File: src/rtl/pipeline_hazard_ctrl.sv
// pipeline_hazard_ctrl
// Stall/flush sequencer for the 5-stage pipeline. It produces the hold, flush
// and bubble controls for PC, IF_ID, ID_EX, EX_MEM and MEM_WB. It holds no
// datapath values.
//
// Hazards are resolved in fixed priority order:
//   1. dcache miss stall (full freeze)
//   2. load-use          (1-cycle bubble)
//   3. taken branch      (IF_ID flush)
//
// A watchdog counts dcache wait cycles. On timeout it locks the pipeline in
// ERROR, and only reset leaves that state.
//
// Optional build macro HAZARD_PERF_CNT_EN adds three 32-bit performance
// counters: freeze cycles, bubble cycles and flush cycles.
module pipeline_hazard_ctrl #(
  parameter int MAX_WAIT = 256,  // dcache wait cycles allowed before timeout (2..65535)
  parameter int WAIT_W   = 16    // wait counter width, MAX_WAIT < 2**WAIT_W
) (
  input  logic       clk_i,
  input  logic       rst_i,            // asynchronous, active-low
  input  logic       ID_EX_MemRead_i,
  input  logic [4:0] ID_EX_Rd_i,
  input  logic [4:0] IF_ID_Rs1_i,
  input  logic [4:0] IF_ID_Rs2_i,
  input  logic       Branch_Taken_i,
  input  logic       Mem_Stall_i,
  output logic       PC_Write_o,
  output logic       IF_ID_Stall_o,
  output logic       IF_ID_Flush_o,
  output logic       ID_EX_Bubble_o,
  output logic       Pipe_Freeze_o,
  output logic       Timeout_o,
`ifdef HAZARD_PERF_CNT_EN
  output logic [1:0]  State_o,
  output logic [31:0] Perf_Mem_Stall_o,
  output logic [31:0] Perf_Load_Use_o,
  output logic [31:0] Perf_Flush_o
`else
  output logic [1:0]  State_o
`endif
);

  typedef enum logic [1:0] {
    RUN      = 2'd0,
    MEM_WAIT = 2'd1,
    ERROR    = 2'd2
  } state_e;

  // The RUN-state miss cycle counts as wait 1. The cycle that sees LAST_WAIT
  // while still stalled is therefore the MAX_WAIT-th stall cycle.
  localparam logic [WAIT_W-1:0] LAST_WAIT = WAIT_W'(MAX_WAIT - 1);
  localparam logic [WAIT_W-1:0] WAIT_SAT  = {WAIT_W{1'b1}};

  state_e            state_q, state_d;
  logic [WAIT_W-1:0] wait_cnt_q, wait_cnt_d;
  logic              timeout_q, timeout_d;

  logic load_use;
  logic pc_write, if_id_stall, if_id_flush, id_ex_bubble, pipe_freeze;
  logic wait_expired;

  // Load in EX writes a register that the instruction in ID reads (x0 never hazards)
  always_comb begin
    load_use = ID_EX_MemRead_i && (ID_EX_Rd_i != 5'd0) &&
               ((ID_EX_Rd_i == IF_ID_Rs1_i) || (ID_EX_Rd_i == IF_ID_Rs2_i));
  end

  // Watchdog trip: still stalled on the last permitted wait cycle
  always_comb begin
    wait_expired = (state_q == MEM_WAIT) && Mem_Stall_i && (wait_cnt_q == LAST_WAIT);
  end

  // State, wait counter and sticky timeout registers
  always_ff @(posedge clk_i or negedge rst_i) begin
    if (!rst_i) begin
      state_q    <= RUN;
      wait_cnt_q <= '0;
      timeout_q  <= 1'b0;
    end else begin
      state_q    <= state_d;
      wait_cnt_q <= wait_cnt_d;
      timeout_q  <= timeout_d;
    end
  end

  // Next-state, wait-count and timeout logic
  always_comb begin
    state_d    = state_q;
    wait_cnt_d = wait_cnt_q;
    timeout_d  = timeout_q;
    case (state_q)
      RUN: begin
        if (Mem_Stall_i) begin
          state_d    = MEM_WAIT;
          wait_cnt_d = WAIT_W'(1);
        end else begin
          wait_cnt_d = '0;
        end
      end
      MEM_WAIT: begin
        if (Mem_Stall_i) begin
          // Saturate rather than wrap, in case the watchdog is bypassed by parameters
          if (wait_cnt_q != WAIT_SAT) begin
            wait_cnt_d = wait_cnt_q + WAIT_W'(1);
          end
          if (wait_expired) begin
            state_d   = ERROR;
            timeout_d = 1'b1;
          end
        end else begin
          state_d    = RUN;
          wait_cnt_d = '0;
        end
      end
      ERROR: begin
        // Locked until reset; inputs are deliberately ignored
        state_d   = ERROR;
        timeout_d = 1'b1;
      end
      default: begin
        state_d    = ERROR;
        timeout_d  = 1'b1;
      end
    endcase
  end

  // Mealy control outputs: zero-latency stalls, everything forced low during reset
  always_comb begin
    pc_write     = 1'b0;
    if_id_stall  = 1'b0;
    if_id_flush  = 1'b0;
    id_ex_bubble = 1'b0;
    pipe_freeze  = 1'b0;
    if (rst_i) begin
      case (state_q)
        RUN, MEM_WAIT: begin
          if (Mem_Stall_i) begin
            // Full freeze. Pending load-use or branch is re-presented after release.
            pipe_freeze = 1'b1;
            if_id_stall = 1'b1;
          end else if (load_use) begin
            // Bubble wins over branch; the branch re-resolves next cycle
            if_id_stall  = 1'b1;
            id_ex_bubble = 1'b1;
          end else if (Branch_Taken_i) begin
            if_id_flush = 1'b1;
            pc_write    = 1'b1;
          end else begin
            pc_write = 1'b1;
          end
        end
        default: begin
          // ERROR (and any illegal encoding) keeps the whole pipe frozen
          pipe_freeze = 1'b1;
          if_id_stall = 1'b1;
        end
      endcase
    end
  end

  assign PC_Write_o     = pc_write;
  assign IF_ID_Stall_o  = if_id_stall;
  assign IF_ID_Flush_o  = if_id_flush;
  assign ID_EX_Bubble_o = id_ex_bubble;
  assign Pipe_Freeze_o  = pipe_freeze;
  assign Timeout_o      = rst_i & timeout_q;
  assign State_o        = state_q;

`ifdef HAZARD_PERF_CNT_EN
  logic [31:0] perf_stall_q, perf_bubble_q, perf_flush_q;

  // Event counters, wrapping modulo 2**32
  always_ff @(posedge clk_i or negedge rst_i) begin
    if (!rst_i) begin
      perf_stall_q  <= '0;
      perf_bubble_q <= '0;
      perf_flush_q  <= '0;
    end else begin
      if (pipe_freeze)  perf_stall_q  <= perf_stall_q + 32'd1;
      if (id_ex_bubble) perf_bubble_q <= perf_bubble_q + 32'd1;
      if (if_id_flush)  perf_flush_q  <= perf_flush_q + 32'd1;
    end
  end

  assign Perf_Mem_Stall_o = perf_stall_q;
  assign Perf_Load_Use_o  = perf_bubble_q;
  assign Perf_Flush_o     = perf_flush_q;
`endif

endmodule

File: config.mk
export PLATFORM = asap7
export DESIGN_NAME = pipeline_hazard_ctrl
export DESIGN_NICKNAME = d
export VERILOG_FILES = /design/src/rtl/pipeline_hazard_ctrl.sv
export SDC_FILE = /design/constraint.sdc
export NUM_CORES = 1
export LEC_CHECK = 0
export ABC_AREA = 1
export ABC_CLOCK_PERIOD_IN_PS = 640
export BUFFER_PORTS_ARGS = -buffer_cell BUFx4_ASAP7_75t_R
export CORE_MARGIN = 2
export CORE_UTILIZATION = 62
export CORNER = TC
export DETAILED_ROUTE_END_ITERATION = 10
export PLACE_DENSITY = 0.91
export SLEW_MARGIN = 5
export SYNTH_ARGS = -nofsm -noshare
export SYNTH_HDL_FRONTEND = slang
export SYNTH_SLANG_ARGS = --single-unit
File: constraint.sdc
# times in ps, capacitances in fF
create_clock -name clk_i -period 640 [get_ports clk_i]
set_input_delay 64 -clock clk_i [delete_from_list [all_inputs] [get_ports clk_i]]
set_output_delay 64 -clock clk_i [all_outputs]
set_load 5 [all_outputs]
==> reports/results.txt <==
Core area -> 34.0 µm²
Reg-to-Reg End -> wait_cnt_q[1]
Max incr delay on CP -> 80 ps
Lkg Pwr -> 19.4 nW
Worst setup margin -> 313 ps
Post-route minimum period -> 327 ps
Root buffer cell -> BUFx2
FF-to-FF path depth -> 5
Crit Path Class -> flop to primary output
Crit path cell chain -> INVx3 > NOR2x1 > NAND2x1 > NOR3x1 > BUFx4
Register area share after synthesis -> 0.314
F_max -> 3.06 GHz
Clock sink count -> 19
TritonCTS clock tree -> built
Share of cells above drive strength 1 -> 0.276
Mapped Cells -> 172
Cts-stage hold buffer count -> 0
Type of the worst min-delay path -> input pin to asynchronous set/reset pin
WL M3 -> 205 µm
Final Max Slew Viols -> 0
Worst Path Max Fanout -> 8
Worst slack, placed -> 331 ps
Initial drt markers -> 12
Tot Pwr -> 0.0536 mW
Final global-route overflow total -> 0
Compound-Gate Fraction of Synth Area -> 0.168
Status -> complete, no violations
Wire length on M2 -> 127 µm
Final HPWL DP -> 348 µm
Final #Nets -> 238
Reg2reg setup slack -> 341 ps
Layout Utilization -> 0.807
Clock Tree Buf Depth -> 2
First-pass GRT wire length -> 698 µm
Avg WL per Cell -> 1.58 µm
Hold slack final -> 19.3 ps
CP startpoint -> State_o[1]
CTS Buf Count -> 3
IO Count -> 28
Pre-antenna DRT Iters -> 4
Slew @ Worst Pin -> 125 ps
Commonest non-fill, non-tap cells in the layout -> BUFx4, OAI21x1, NOR2x1
Worst EP required -> 576 ps
Synth cell types -> 25
Final hold vios -> 0
Placed Cells -> 255
Worst-Skew Late Latency -> 46 ps
Postcts setup bufs -> 0
Final Setup Violations -> 0
Final std cell area, no fill -> 27.4 µm²
Max capacitance violation total -> 0
Die height -> 10.1 µm
R2R Path Start -> State_o[0]
Max IR drop VDD -> 0.000687 V
Number of I/O port buffers -> 27
Largest family of logic cells by synthesized area -> simple AND/OR/NAND/NOR gates
N_diodes -> 0
CTS H-tree lvls -> 1
Synthesized area per cell -> 0.133 µm²
Post_cts resized -> 0
Final routed DRC violation total -> 0
Final Wtd Congestion -> 0.521
Die W -> 10.1 µm
Num rows -> 21
Via count -> 1,512
GRT Total Usage -> 0.0531
Post-route ant nets -> 0
Via density -> 5.84
RSZ-0062 raised after global routing -> false
Synth-to-Final Area Change -> 19.5%
M4 WL post-DR -> 55 µm
Final WL -> 409 µm
Commonest non-fill, non-tap cell in the layout -> BUFx4
Initial Util -> 0.675
Power Dens Cells -> 1960 nW/µm²
Clock Pin Slew Worst Setup and Hold Paths -> 33 ps
Number of global-route vias before repair -> 1,525
Worst EP arrival -> 263 ps
Critical Path End -> IF_ID_Flush_o
Share of the clock period used by the worst path -> 0.511
#FFs+latches synth -> 19
Placed inst area -> 27.1 µm²
Relative slew slack -> 0.610
Adder-cell share of the synthesized area -> 0
Post-synthesis simple-gate area fraction -> 0.361
CP Capture Type -> primary output
Largest net degree at the start of global routing -> 24
Die area -> 102 µm²
Xor-xnor portion of the synthesized cell area -> 0.0839
Synthesized area -> 22.9 µm²
Layout Cells excl Fill -> 259
Yosys Warn Count -> 1
Setup_tns -> 0 ps
CP max stage cell -> DFFASRHQNx1
Startpoint types -> flop
Clock skew -> 4.38 ps
[critical path, delay by kind of cell (launching register included)]
kind	cells	cell delay (ps)
buffers and inverters	2	65
AND/OR/NAND/NOR	3	70
flip-flops	1	80
[flip-flops by register name, indices dropped and copies added (netlist names)]
signal	flops
wait_cnt_q	16
State_o	2
timeout_q	1
[how the worst min path moves through the flow]
stage                     endpoint  cells after the start  slack, ps          start
finish               wait_cnt_q[7]                      1         19          rst_i
global route         wait_cnt_q[8]                      1         17          rst_i
detailed placement   wait_cnt_q[2]                      1         58  wait_cnt_q[2]
floorplan               State_o[0]                      0         43          rst_i
CTS                 wait_cnt_q[14]                      1         19          rst_i
global placement     wait_cnt_q[2]                      1         56  wait_cnt_q[2]
[synthesized netlist by cell type]
master | instances | area, µm²
NOR2x1 | 25 | 2.19
DFFASRHQNx1 | 19 | 7.20
OR3x1 | 5 | 0.437
NAND2x1 | 21 | 1.84
BUFx3 | 2 | 0.175
NAND3x1 | 7 | 1.12
AND4x1 | 1 | 0.102
TIEHIx1 | 1 | 0.0437
OA21x2 | 3 | 0.306
AND2x2 | 6 | 0.525
BUFx12f | 1 | 0.262
XNOR2x2 | 6 | 0.962
NAND3x2 | 1 | 0.292
INVx1 | 22 | 0.962
NOR3x2 | 1 | 0.292
NOR2x2 | 3 | 0.437
BUFx6f | 1 | 0.146
OAI21x1 | 26 | 3.03
AO21x1 | 2 | 0.175
NOR3x1 | 2 | 0.321
AND3x1 | 5 | 0.437
INVx3 | 1 | 0.0729
NAND2x2 | 2 | 0.292
XOR2x2 | 6 | 0.962
AOI21x1 | 3 | 0.350
[kinds of logic after synthesis]
kind of cell           Yosys count
flip-flops                      19
AND/OR/NAND/NOR                 79
other                            1
AO/OA/AOI/OAI                   34
buffers and inverters           27
XOR/XNOR                        12
[layout make-up]
| class | count | area, µm² |
|---|---|---|
| clock buffer | 4 | 0.292 |
| fill | 161 | 6.58 |
| inverter | 23 | 1.04 |
| multi-input combinational | 125 | 14.1 |
| sequential | 19 | 7.20 |
| tap | 42 | 1.22 |
| tie | 19 | 0.831 |
| timing repair buffer | 27 | 2.76 |
[layer usage]
metal | global-route usage | part of all wire
M7 | 0 | 0
M6 | 0 | 0
M5 | 0.0219 | 0.051
M4 | 0.0282 | 0.13
M3 | 0.107 | 0.50
M2 | 0.103 | 0.31
[report_power, final]
| part | internal, mW | switching, mW | leakage (nW) |
|---|---|---|---|
| Clock | 0.00639 | 0.0107 | 0.273 |
| Combinational | 0.00762 | 0.00775 | 16.3 |
| Sequential | 0.0207 | 0.000536 | 2.81 |
Power figures use the tool's default switching activity.
